===== src/rtl/mfp_uart_pkg.sv =====
// mfp_uart_pkg: shared state encoding, oversampling constants and baud divider helper
package mfp_uart_pkg;
    typedef enum logic [2:0] {IDLE, START, DATA, PARITY, STOP} state_t;
    localparam int OVERSAMPLE = 16;
    localparam int SMP_A = 7;
    localparam int SMP_B = 8;
    localparam int SMP_C = 9;
    function automatic int tick_div(input int clk_freq, input int baud_rate);
        return (clk_freq + baud_rate * 8) / (baud_rate * 16);
    endfunction
endpackage


===== src/rtl/mfp_uart_rx_oversampled_if.sv =====
// mfp_uart_rx_oversampled_if: serial line in, byte stream and status out
interface mfp_uart_rx_oversampled_if;
    logic       rx;
    logic [7:0] byte_data;
    logic       byte_ready;
    logic       framing_error;
    logic       parity_error;
    logic       busy;
    modport master(input rx, output byte_data, byte_ready, framing_error, parity_error, busy);
    modport slave(output rx, input byte_data, byte_ready, framing_error, parity_error, busy);
endinterface


===== src/rtl/mfp_uart_tick_gen.sv =====
// mfp_uart_tick_gen: oversample tick divider, held at zero while clear is high
module mfp_uart_tick_gen #(
    parameter int TICK_DIV = 10
) (
    input  logic clock,
    input  logic reset,
    input  logic clear,
    output logic tick
);
    localparam int W = $clog2(TICK_DIV);
    logic [W-1:0] cnt;
    assign tick = cnt == W'(TICK_DIV - 1);
    // count 0..TICK_DIV-1, restart after each tick
    always_ff @(posedge clock or posedge reset)
        if (reset) cnt <= '0;
        else cnt <= (clear || tick) ? '0 : cnt + 1'b1;
endmodule


===== src/rtl/mfp_uart_rx_oversampled.sv =====
// mfp_uart_rx_oversampled: 16x oversampled UART receiver, 3-sample majority vote; define MFP_UART_RX_PARITY_EN for even parity
module mfp_uart_rx_oversampled
    import mfp_uart_pkg::*;
#(
    parameter int CLK_FREQ  = 50_000_000,
    parameter int BAUD_RATE = 115_200,
    parameter int TICK_DIV  = tick_div(CLK_FREQ, BAUD_RATE)
) (
    input logic clock,
    input logic reset,
    mfp_uart_rx_oversampled_if.master uart
);
    localparam logic [3:0] LAST = 4'(OVERSAMPLE - 1);
    state_t     state, state_next;
    logic       rx_meta, rx_sync, rx_prev;
    logic       tick, dec, last, maj, fall;
    logic [3:0] sc;
    logic [2:0] bit_idx;
    logic [7:0] shift;
    logic       s_a, s_b;
    logic       good_stop, bad_stop;
    logic [7:0] byte_data;
    logic       byte_ready, framing_error;
`ifdef MFP_UART_RX_PARITY_EN
    logic       par_bit, par_err, parity_error;
`endif

    // two-flop synchronizer plus previous value for edge detection; idle-high reset
    always_ff @(posedge clock or posedge reset)
        if (reset) {rx_meta, rx_sync, rx_prev} <= 3'b111;
        else {rx_meta, rx_sync, rx_prev} <= {uart.rx, rx_meta, rx_sync};

    mfp_uart_tick_gen #(.TICK_DIV(TICK_DIV)) u_tick (
        .clock(clock),
        .reset(reset),
        .clear(state == IDLE),
        .tick (tick)
    );

    assign fall = rx_prev & ~rx_sync;
    assign dec  = tick && sc == 4'(SMP_C);
    assign last = tick && sc == LAST;
    assign maj  = (s_a & s_b) | (s_a & rx_sync) | (s_b & rx_sync);

    // state register
    always_ff @(posedge clock or posedge reset)
        if (reset) state <= IDLE;
        else state <= state_next;

    // next-state: stop decision returns to IDLE early so back-to-back frames are caught
    always_comb begin
        state_next = state;
        case (state)
            IDLE:    state_next = fall ? START : IDLE;
            START:   state_next = (dec && maj) ? IDLE : last ? DATA : START;
`ifdef MFP_UART_RX_PARITY_EN
            DATA:    state_next = (last && bit_idx == 3'd7) ? PARITY : DATA;
            PARITY:  state_next = last ? STOP : PARITY;
`else
            DATA:    state_next = (last && bit_idx == 3'd7) ? STOP : DATA;
`endif
            STOP:    state_next = dec ? IDLE : STOP;
            default: state_next = IDLE;
        endcase
    end

    // stop-bit outcome and busy flag
    always_comb begin
        uart.busy = state != IDLE;
        good_stop = state == STOP && dec && maj;
        bad_stop  = state == STOP && dec && !maj;
`ifdef MFP_UART_RX_PARITY_EN
        par_err   = (^shift) != par_bit;
`endif
    end

    // sample counter, vote samples, shift register and bit index
    always_ff @(posedge clock or posedge reset)
        if (reset) begin
            sc      <= '0;
            s_a     <= 1'b1;
            s_b     <= 1'b1;
            bit_idx <= '0;
            shift   <= '0;
        end else begin
            sc      <= (state == IDLE) ? '0 : tick ? sc + 1'b1 : sc;
            s_a     <= (tick && sc == 4'(SMP_A)) ? rx_sync : s_a;
            s_b     <= (tick && sc == 4'(SMP_B)) ? rx_sync : s_b;
            bit_idx <= (state == IDLE) ? '0 : (state == DATA && last) ? bit_idx + 1'b1 : bit_idx;
            shift   <= (state == DATA && dec) ? {maj, shift[7:1]} : shift;
        end

`ifdef MFP_UART_RX_PARITY_EN
    // received parity bit
    always_ff @(posedge clock or posedge reset)
        if (reset) par_bit <= 1'b0;
        else par_bit <= (state == PARITY && dec) ? maj : par_bit;

    // registered result pulses and held byte
    always_ff @(posedge clock or posedge reset)
        if (reset) begin
            byte_data     <= '0;
            byte_ready    <= 1'b0;
            framing_error <= 1'b0;
            parity_error  <= 1'b0;
        end else begin
            byte_data     <= (good_stop && !par_err) ? shift : byte_data;
            byte_ready    <= good_stop && !par_err;
            framing_error <= bad_stop;
            parity_error  <= good_stop && par_err;
        end

    assign uart.parity_error = parity_error;
`else
    // registered result pulses and held byte
    always_ff @(posedge clock or posedge reset)
        if (reset) begin
            byte_data     <= '0;
            byte_ready    <= 1'b0;
            framing_error <= 1'b0;
        end else begin
            byte_data     <= good_stop ? shift : byte_data;
            byte_ready    <= good_stop;
            framing_error <= bad_stop;
        end

    assign uart.parity_error = 1'b0;
`endif

    assign uart.byte_data     = byte_data;
    assign uart.byte_ready    = byte_ready;
    assign uart.framing_error = framing_error;
endmodule

===== src/flat_wrapper.sv =====
// flat-port wrapper written by rule: the top's interface ports become plain ports
module mfp_uart_rx_oversampled_flat import mfp_uart_pkg::*;
#(
    parameter int CLK_FREQ  = 50_000_000,
    parameter int BAUD_RATE = 115_200,
    parameter int TICK_DIV  = tick_div(CLK_FREQ, BAUD_RATE)
)
  (clock, reset, uart_rx, uart_byte_data, uart_byte_ready, uart_framing_error, uart_parity_error, uart_busy);
  mfp_uart_rx_oversampled_if uart_i ();
  input logic clock;
  input logic reset;
  input wire logic [$bits(uart_i.rx)-1:0] uart_rx;
  output wire logic [$bits(uart_i.byte_data)-1:0] uart_byte_data;
  output wire logic [$bits(uart_i.byte_ready)-1:0] uart_byte_ready;
  output wire logic [$bits(uart_i.framing_error)-1:0] uart_framing_error;
  output wire logic [$bits(uart_i.parity_error)-1:0] uart_parity_error;
  output wire logic [$bits(uart_i.busy)-1:0] uart_busy;
  assign uart_i.rx = uart_rx;
  assign uart_byte_data = uart_i.byte_data;
  assign uart_byte_ready = uart_i.byte_ready;
  assign uart_framing_error = uart_i.framing_error;
  assign uart_parity_error = uart_i.parity_error;
  assign uart_busy = uart_i.busy;
  mfp_uart_rx_oversampled #(.CLK_FREQ(CLK_FREQ), .BAUD_RATE(BAUD_RATE), .TICK_DIV(TICK_DIV)) u_core (.clock(clock), .reset(reset), .uart(uart_i));
endmodule

===== config.mk =====
export PLATFORM = ihp-sg13g2
export DESIGN_NAME = mfp_uart_rx_oversampled_flat
export DESIGN_NICKNAME = d
export VERILOG_FILES = /design/src/rtl/mfp_uart_pkg.sv /design/src/rtl/mfp_uart_rx_oversampled_if.sv /design/src/rtl/mfp_uart_tick_gen.sv /design/src/rtl/mfp_uart_rx_oversampled.sv /design/src/flat_wrapper.sv
export SDC_FILE = /design/constraint.sdc
export NUM_CORES = 1
export LEC_CHECK = 0
export ABC_CLOCK_PERIOD_IN_PS = 1500
export BUFFER_PORTS_ARGS = -buffer_cell sg13g2_buf_1
export CAP_MARGIN = 20
export CORE_MARGIN = 22
export CORE_UTILIZATION = 24
export CTS_BUF_LIST = sg13g2_buf_8 sg13g2_buf_16
export DETAILED_ROUTE_END_ITERATION = 8
export SLEW_MARGIN = 20
export SYNTH_ARGS = -nofsm -noshare
export SYNTH_HDL_FRONTEND = slang
export SYNTH_SLANG_ARGS = --single-unit

===== constraint.sdc =====
create_clock -name clock -period 1.5 [get_ports clock]
set_input_delay 0.15 -clock clock [delete_from_list [all_inputs] [get_ports clock]]
set_output_delay 0.15 -clock clock [all_outputs]
set_load 0.02 [all_outputs]

==> metrics.md, run 1 <==
| Metric | Value |
|---|---|
| Outcome | `complete, no violations` |
| Tap Cells | `0` |
| Multiplexer share of the synthesized area | `0.1046` |
| Fin. max-slew vios | `0` |
| Metal4 GRT Util | `0` |
| DIE AREA | `0.02498 sq mm` |
| First-pass GRT wire length | `7228 um` |
| Wire length on Metal2 | `2230 um` |
| Crit-path max FO | `8` |
| Leading area contributor after synthesis | `dfrbpq_1` |
| Hold buffer count at CTS | `0` |
| DP Worst Slack | `231.7 ps` |
| Core Area | `0.01247 sq mm` |
| Max VDD drop | `4680 uV` |
| XOR/XNOR share of the synthesized area | `0.03254` |
| Num Clock Sinks | `38` |
| Clock buffers created by TritonCTS | `9` |
| Synthesized net count | `156` |
| Routed WL per cell | `23.80 um` |
| RR Startpoint | `u_core.u_tick.cnt[2]` |
| # nets final | `185` |
| Avg Inst Size Synth | `20.41 sq um` |
| Vias in the first global route | `1176` |
| Starting Density | `0.2504` |
| Leakage | `580.1 nW` |
| Placed inst area | `0.003237 sq mm` |
| Number of fill cells | `826` |
| Setup CP Type | `reg2reg` |
| Metal3 Use GR | `0.04306` |
| Residual DRC count | `0` |
| CTS HTree Levels | `3` |
| Global-route track usage on Metal2 | `0.06924` |
| Layout cell share with drive strength beyond 1 | `0.08791` |
| Switching share of power | `0.1635` |
| # rows | `29` |
| CP endpoint kind | `register` |
| Resized cells post-CTS | `0` |
| Fin util | `0.2775` |
| Clock buffer depth | `2` |
| N_diodes | `0` |
| Critical path required time | `1550 ps` |
| Die X | `158.1 um` |
| Clock power share | `0.295` |
| Largest net degree at the start of global routing | `9` |
| Initial DRC count | `67` |
| Final Skew | `2.401 ps` |
| Finish-stage setup viols | `0` |
| Final WS setup | `217.6 ps` |
| Vias post-DR | `1110` |
| Reg clk slew, reported paths | `30 ps` |
| GR peak layer | `Metal2` |
| Die Y | `158.1 um` |
| Hold Path Origin | `uart_rx` |
| Leading cell types in the layout, fill and taps excluded | `dfrbpq_1 (38), buf_1 (23), mux2_1 (18), nor2_1 (13), inv_1 (11)` |
| Fmax | `779.8 MHz` |
| Critical Path AT | `1330 ps` |
| Final Power | `2.366 mW` |
| # Post-CTS Setup Buffers | `0` |
| Worst-Skew Late Latency | `170 ps` |
| Combinational share of power | `0.069` |
| Commonest non-fill, non-tap cell in the layout | `dfrbpq_1` |
| Total track usage | `0.02730` |
| Final Hold Violating Endpoints | `0` |
| Synth Instances | `153` |
| CTS tree | `built` |
| Final Cell Area | `0.003460 sq mm` |
| Post-synthesis simple-gate area fraction | `0.1801` |
| Number of distinct library cells after synthesis | `29` |
| Area Growth Syn to Fin | `10.81%` |
| Vias per cell | `6.099` |
| Crit path launch | `u_core.u_tick.cnt[2]` |
| Post-layout minimum cycle time | `1282 ps` |
| WL Metal4 | `32 um` |
| Maximum Capacitance Violations | `0` |
| RSZ-0062 raised after global routing | `no` |
| Synth top area share | `0.5962` |
| Setup TNS | `0 ps` |
| Routed WL | `4332 um` |
| Main combinational cell family by area after synthesis | `simple AND/OR/NAND/NOR gates` |
| Slew margin rel. | `0.8721` |
| Flop pwr share | `0.636` |
| Post-synthesis sequential area ratio | `0.5962` |
| Critical path launch point type | `register` |
| YS warnings | `1` |
| IO buf count | `13` |
| Initial antenna violation count | `0` |
| Pwr/cell area | `683.7 mW/mm^2` |
| DP HPWL | `3286 um` |
| Complex-gate fraction of the synthesized area | `0.04590` |
| Slew of the pin with the lowest slew margin | `320.8 ps` |
| Clock root buffer master | `buf_8` |
| DR WL Metal3 | `2069 um` |
| Power Internal | `1.978 mW` |
| Mapped Area | `0.003123 sq mm` |
| Antenna-violating nets left | `0` |
| NetSw | `0.3868 mW` |
| GRT Residual Overflow | `0` |
| DRT Pass-1 Iters | `4` |
| Area contributors post-synth | `dfrbpq_1 (60%), mux2_1 (10%), nor2_1 (3.0%)` |
| Period utilisation layout | `0.8549` |
| Pins over their fanout limit | `0` |
| I/O Pins | `15` |
| Placer Congestion | `0.4678` |
| Hold Crit Class | `in2reg` |
| Synth Register Bits | `38` |
==> state kept, by name, summed over array words and instances, names as in the netlist <==
name,cells
u_core.shift,8
u_core.rx_sync,1
u_core.s_b,1
u_core.uart.byte_data,8
u_core.s_a,1
u_core.sc,4
u_core.rx_prev,1
u_core.bit_idx,3
u_core.rx_meta,1
u_core.uart.framing_error,1
u_core.u_tick.cnt,5
u_core.uart.byte_ready,1
u_core.state,3
==> critical path, cell delays in order (launching register included) <==
cell and delay, ps:
dfrbpq_1 210, nand2b_2 170, or4_1 200, buf_1 130, nor3_2 100, buf_2 160
mux2_1 190
==> metal layers <==
metal | share of wire | vias to the layer above
Metal1 | - | 612
Metal2 | 0.51 | 487
Metal3 | 0.48 | 11
Metal4 | 0.0074 | 0
Metal5 | 0 | -
==> metrics by stage <==
step                instances  hold slack (ps)
finish                    182            88.47
global route              182            77.79
CTS                       182            78.62
detailed placement        171            184.2
global placement          171            186.3
floorplan                 153            183.6
==> area by class of cell <==
type	count	area (sq um)	share of cell area
clock inverters	2	10.89	0.003146
tie cells	1	7.258	0.002098
clock buffers	9	212.3	0.06135
multi-input cells	98	1134	0.3277
repair buffers	25	185.1	0.05349
inverters	9	48.99	0.01416
flip-flops and latches	38	1862	0.5380
==> synth_stat cells, drive strengths merged <==
library cell and number:
or3 2, a21oi 3, a21o 2, buf 7
nand2 10, nor4 4, nor2b 3, dfrbpq 38
nand3 5, tielo 1, nand2b 4, inv 9
nor2 13, nor3 7, or4 5, nand3b 1
mux2 18, xnor2 4, and2 2, o21ai 10
nand4 2, xor2 3
==> power groups by stage <==
stage | Clock [mW] | Sequential, mW | Combinational, mW
floorplan | 0 | 1.50 | 0.141
global placement | 0 | 1.51 | 0.158
detailed placement | 0 | 1.51 | 0.163
CTS | 0.717 | 1.50 | 0.164
global route | 0.746 | 1.51 | 0.180
finish | 0.698 | 1.50 | 0.164
==> logic make-up (layout without fill, tap and decap cells) <==
family                    after synthesis  count (layout)
and+or+nand+nor                        58              58
buffers and inverters                  16              45
DFF                                    38              38
muxes                                  18              18
other                                   1               1
xor gates and xnor gates                7               7
AOI/OAI and AO/OA                      15              15
==> path summary, 6_finish.rpt <==
check | endpoint | slack [ps] | cells after the start
worst max-delay path | u_core.shift[5] | 220 | 6
worst min-delay path | u_core.rx_meta | 90 | 2
worst max register to register | u_core.shift[5] | 220 | 6
worst min register to register | u_core.rx_sync | 190 | 0
max in group asynchronous | u_core.uart.framing_error | 890 | 3
min in group asynchronous | u_core.shift[6] | 310 | 2
No activity file was read; power rests on OpenSTA's default activity.
==> inputs of run 2 (changes only) <==
--- a/config.mk
+++ b/config.mk
@@ -8,10 +8,13 @@
 export ABC_CLOCK_PERIOD_IN_PS = 1500
 export BUFFER_PORTS_ARGS = -buffer_cell sg13g2_buf_1
 export CAP_MARGIN = 20
+export CELL_PAD_IN_SITES_DETAIL_PLACEMENT = 0
+export CELL_PAD_IN_SITES_GLOBAL_PLACEMENT = 1
 export CORE_MARGIN = 22
 export CORE_UTILIZATION = 24
 export CTS_BUF_LIST = sg13g2_buf_8 sg13g2_buf_16
 export DETAILED_ROUTE_END_ITERATION = 8
+export PLACE_DENSITY_LB_ADDON = 0.1
 export SLEW_MARGIN = 20
 export SYNTH_ARGS = -nofsm -noshare
 export SYNTH_HDL_FRONTEND = slang
==> metrics.md, run 2 (same netlist as run 1, synthesis figures left out) <==
| Metric | Value |
|---|---|
| Crit path launch | `u_core.u_tick.cnt[1]` |
| Die Y | `158.1 um` |
| Biggest regs | `u_core.shift: 8 flops, u_core.uart.byte_data: 8 flops, u_core.u_tick.cnt: 5 flops` |
| Pwr/cell area | `684.0 mW/mm^2` |
| Worst-Skew Late Latency | `170 ps` |
| Critical path required time | `1550 ps` |
| DIE AREA | `0.02498 sq mm` |
| Critical path, cell by cell | `nand2_2 > or4_1 > nor4_2 > buf_1 > mux2_1` |
| Routed WL per cell | `26.91 um` |
| Outcome | `complete, no violations` |
| Initial antenna violation count | `0` |
| Final Hold Violating Endpoints | `0` |
| # rows | `29` |
| Antenna-violating nets left | `0` |
| Commonest non-fill, non-tap cell in the layout | `dfrbpq_1` |
| Fin. max-slew vios | `0` |
| Fmax | `754.6 MHz` |
| Hold Slack | `85.89 ps` |
| Final Skew | `2.355 ps` |
| Largest net degree at the start of global routing | `9` |
| Critical path's slowest cell | `or4_1` |
| Number of fill cells | `859` |
| # nets final | `186` |
| Slew of the pin with the lowest slew margin | `366.5 ps` |
| Max VDD drop | `7011 uV` |
| Starting Density | `0.2504` |
| CTS tree | `built` |
| CP max stage delay | `240 ps` |
| Maximum Capacitance Violations | `0` |
| # Post-CTS Setup Buffers | `0` |
| Layout cell share with drive strength beyond 1 | `0.08743` |
| I/O Pins | `15` |
| Residual DRC count | `0` |
| Post-Place Cells | `172` |
| DP HPWL | `3705 um` |
| Leakage | `573.1 nW` |
| Leading cell types in the layout, fill and taps excluded | `dfrbpq_1 (38), buf_1 (24), mux2_1 (18), nor2_1 (13), inv_1 (11)` |
| Slew margin rel. | `0.8538` |
| Pins over their fanout limit | `0` |
| Area Growth Syn to Fin | `11.04%` |
| Placer Congestion | `0.4659` |
| Setup CP Type | `reg2reg` |
| Critical path launch point type | `register` |
| Vias in the first global route | `1277` |
| Setup TNS | `0 ps` |
| Fin util | `0.2780` |
| Vias post-DR | `1137` |
| Hold Path Origin | `uart_rx` |
| IO buf count | `13` |
| CP endpoint kind | `register` |
| Routed WL | `4924 um` |
| Crit-path max FO | `8` |
| Critical Path AT | `1380 ps` |
| DRT Pass-1 Iters | `4` |
| Final Cell Area | `0.003467 sq mm` |
| First-pass GRT wire length | `7862 um` |
| Tap Cells | `0` |
| Reg clk slew, reported paths | `30 ps` |
| Core Area | `0.01247 sq mm` |
| RR Startpoint | `u_core.u_tick.cnt[1]` |
| Die X | `158.1 um` |
| Num Clock Sinks | `38` |
| RSZ-0062 raised after global routing | `no` |
| Clock buffer depth | `2` |
| Resized cells post-CTS | `0` |
| Total track usage | `0.02974` |
| Clock root buffer master | `buf_8` |
| Clock buffers created by TritonCTS | `9` |
| Post-layout minimum cycle time | `1325 ps` |
| Initial DRC count | `34` |
| Period utilisation layout | `0.8835` |
| Hold buffer count at CTS | `0` |
| Non-filler cells, final | `183` |
| N_diodes | `0` |
| Vias per cell | `6.213` |
| Finish-stage setup viols | `0` |
| GRT Residual Overflow | `0` |
| Hold Crit Class | `in2reg` |
| CTS HTree Levels | `3` |
| Placed inst area | `0.003244 sq mm` |
-- run 2: final timing paths --
kind / endpoint / slack, ps / depth (start not counted)
min: u_core.rx_meta / 90 / 2
min reg2reg: u_core.rx_sync / 190 / 0
max: u_core.uart.byte_data[6] / 170 / 5
min in group asynchronous: u_core.uart.byte_data[4] / 310 / 2
max reg2reg: u_core.uart.byte_data[6] / 170 / 5
max in group asynchronous: u_core.bit_idx[0] / 790 / 4
-- run 2: critical path, delay by kind of cell, from the launching register on --
kind	cells	cell delay (ps)
flip-flops	1	220
AND/OR/NAND/NOR	3	540
multiplexers	1	210
buffers and inverters	1	240
-- run 2: through the flow --
stage / worst slack, ps / total power [mW]
floorplan: 324.2 / 1.640
global placement: 196.6 / 1.680
detailed placement: 137.9 / 1.682
CTS: 150.1 / 2.396
global route: 55.82 / 2.459
finish: 174.8 / 2.372
-- run 2: routing by layer --
| layer | GRT usage | vias to the layer above | wire length, um |
|---|---|---|---|
| Metal5 | 0 | - | 0 |
| Metal4 | 0 | 0 | 3 |
| Metal3 | 0.04921 | 2 | 2261 |
| Metal2 | 0.07242 | 522 | 2659 |
| Metal1 | - | 613 | - |
-- run 2: where the power goes --
group | internal, mW | switching, mW | total, mW
clock network | 0.443 | 0.260 | 0.704
registers | 1.46 | 0.0394 | 1.50
logic | 0.0759 | 0.0928 | 0.169
-- run 2: layout make-up --
| cell class | count | area, sq um | area share |
|---|---|---|---|
| Multi-Input combinational cell | 98 | 1134 | 0.3271 |
| Sequential cell | 38 | 1862 | 0.5369 |
| Tie cell | 1 | 7.258 | 0.002093 |
| Clock inverter | 2 | 10.89 | 0.003140 |
| Timing Repair Buffer | 26 | 192.3 | 0.05547 |
| Inverter | 9 | 48.99 | 0.01413 |
| Clock buffer | 9 | 212.3 | 0.06122 |
==> inputs of run 3 (changes only) <==
--- a/config.mk
+++ b/config.mk
@@ -12,7 +12,7 @@
 export CELL_PAD_IN_SITES_GLOBAL_PLACEMENT = 1
 export CORE_MARGIN = 22
 export CORE_UTILIZATION = 24
-export CTS_BUF_LIST = sg13g2_buf_8 sg13g2_buf_16
+export CTS_BUF_LIST = sg13g2_buf_4 sg13g2_buf_8
 export DETAILED_ROUTE_END_ITERATION = 8
 export PLACE_DENSITY_LB_ADDON = 0.1
 export SLEW_MARGIN = 20
==> metrics.md, run 3 (same netlist as run 1, synthesis figures left out) <==
| Metric | Value |
|---|---|
| Die X | `158.1 um` |
| Vias in the first global route | `1274` |
| Top layer in use | `Metal4` |
| Final Hold Violating Endpoints | `0` |
| I/O Pins | `15` |
| Area Growth Syn to Fin | `8.425%` |
| Setup TNS | `0 ps` |
| Crit-path max FO | `8` |
| Layout cell share with drive strength beyond 1 | `0.08743` |
| Slew of the pin with the lowest slew margin | `360.7 ps` |
| Starting Density | `0.2504` |
| Leading cell types in the layout, fill and taps excluded | `dfrbpq_1 (38), buf_1 (24), mux2_1 (18), nor2_1 (13), inv_1 (11)` |
| Largest net degree at the start of global routing | `9` |
| Vias post-DR | `1156` |
| Hold Crit Class | `in2reg` |
| Finish-stage setup viols | `0` |
| CTS HTree Levels | `3` |
| Clock buffers created by TritonCTS | `9` |
| DIE AREA | `0.02498 sq mm` |
| Slew margin rel. | `0.8561` |
| GRT Residual Overflow | `0` |
| Biggest regs | `u_core.shift: 8 flops, u_core.uart.byte_data: 8 flops, u_core.u_tick.cnt: 5 flops` |
| RSZ-0062 raised after global routing | `no` |
| DP HPWL | `3705 um` |
| Critical path required time | `1610 ps` |
| Pwr/cell area | `623.1 mW/mm^2` |
| Antenna-violating nets left | `0` |
| Placer Congestion | `0.4659` |
| Commonest non-fill, non-tap cell in the layout | `dfrbpq_1` |
| Core Area | `0.01247 sq mm` |
| Total track usage | `0.02974` |
| Wire length on Metal2 | `2581 um` |
| Critical path's slowest cell | `or4_1` |
| Clock root buffer master | `buf_4` |
| Number of fill cells | `869` |
| CP top delay family | `simple AND/OR/NAND/NOR gates` |
| Hold buffer count at CTS | `0` |
| Final Skew | `4.929 ps` |
| Routed WL | `4895 um` |
| Reg2Reg Depth | `5` |
| Vias per cell | `6.317` |
| Bufs and invs on worst path | `1` |
| Fmax | `751.6 MHz` |
| First-pass GRT wire length | `7855 um` |
| Leakage | `573.8 nW` |
| DRT Pass-1 Iters | `4` |
| CTS tree | `built` |
| Routed WL per cell | `26.75 um` |
| WP depth | `5` |
| # rows | `29` |
| Resized cells post-CTS | `0` |
| # nets final | `186` |
| Max VDD drop | `4253 uV` |
| Hold path cells | `2` |
| N_diodes | `0` |
| Initial DRC count | `34` |
| Critical path launch point type | `register` |
| Residual DRC count | `0` |
| Worst-Skew Late Latency | `230 ps` |
| Die Y | `158.1 um` |
| Initial antenna violation count | `0` |
| WL Metal4 | `8 um` |
| IO buf count | `13` |
| Num Clock Sinks | `38` |
| Fin. max-slew vios | `0` |
| Post-layout minimum cycle time | `1331 ps` |
| Maximum Capacitance Violations | `0` |
| Clock buffer depth | `2` |
| DR WL Metal3 | `2305 um` |
| Critical path, cell by cell | `nand2_2 > or4_1 > nor4_2 > buf_1 > mux2_1` |
| CP max stage delay | `240 ps` |
| Reg clk slew, reported paths | `40 ps` |
| Pins over their fanout limit | `0` |
| # Post-CTS Setup Buffers | `0` |
| Outcome | `complete, no violations` |
| Critical Path AT | `1440 ps` |
| Setup CP Type | `reg2reg` |
| Period utilisation layout | `0.8870` |
| CP endpoint kind | `register` |
| Final Power | `2.110 mW` |
| Tap Cells | `0` |
==> run 3: changes by cell type in the layout (fill, tap and decap cells not counted) <==
cell	change
buf_4	+9
buf_8	-9
==> run 3: area by class of cell <==
| type | instances | area [sq um] | area share |
|---|---|---|---|
| Clock inverter | 2 | 10.89 | 0.003215 |
| Clock buffer | 9 | 130.6 | 0.03859 |
| Inverter | 9 | 48.99 | 0.01447 |
| Sequential cell | 38 | 1862 | 0.5498 |
| Tie cell | 1 | 7.258 | 0.002144 |
| Timing Repair Buffer | 26 | 192.3 | 0.05681 |
| Multi-Input combinational cell | 98 | 1134 | 0.3349 |
==> run 3: through the flow <==
step | instance area [sq um] | hold WS, ps | util | setup WS, ps | instances
floorplan | 3123 | 183.6 | - | 324.2 | 153
CTS | 3386 | 21.45 | 0.2715 | 144.3 | 183
global route | 3386 | 3.975 | 0.2715 | 49.74 | 183
finish | 3386 | 31.73 | 0.2715 | 169.5 | 183
global placement | 3244 | 186.6 | 0.2601 | 196.6 | 172
detailed placement | 3244 | 187.2 | 0.2601 | 137.9 | 172
==> run 3: routing by layer <==
| metal | track usage | vias up |
|---|---|---|
| Metal5 | 0 | - |
| Metal2 | 0.07073 | 538 |
| Metal4 | 0 | 0 |
| Metal3 | 0.05050 | 6 |
| Metal1 | - | 612 |
==> run 3: final timing paths <==
kind	startpoint	endpoint	slack, ps
max	u_core.u_tick.cnt[1]	u_core.uart.byte_data[6]	170
min	uart_rx	u_core.rx_meta	30
max reg2reg	u_core.u_tick.cnt[1]	u_core.uart.byte_data[6]	170
min reg2reg	u_core.rx_meta	u_core.rx_sync	200
max in group asynchronous	reset	u_core.rx_meta	840
min in group asynchronous	reset	u_core.sc[0]	250
==> run 3: power breakdown <==
group	total [mW]	switching, mW	internal, mW
Clock	0.447	0.223	0.223
Sequential	1.49	0.0390	1.45
Combinational	0.168	0.0925	0.0759
Total	2.11	0.355	1.75
==> run 3: worst reg2reg max path, delay by kind of cell (launching register included) <==
family / cells / stage delay (ps)
flip-flops: 1 / 230
AND/OR/NAND/NOR: 3 / 540
multiplexers: 1 / 210
buffers and inverters: 1 / 240
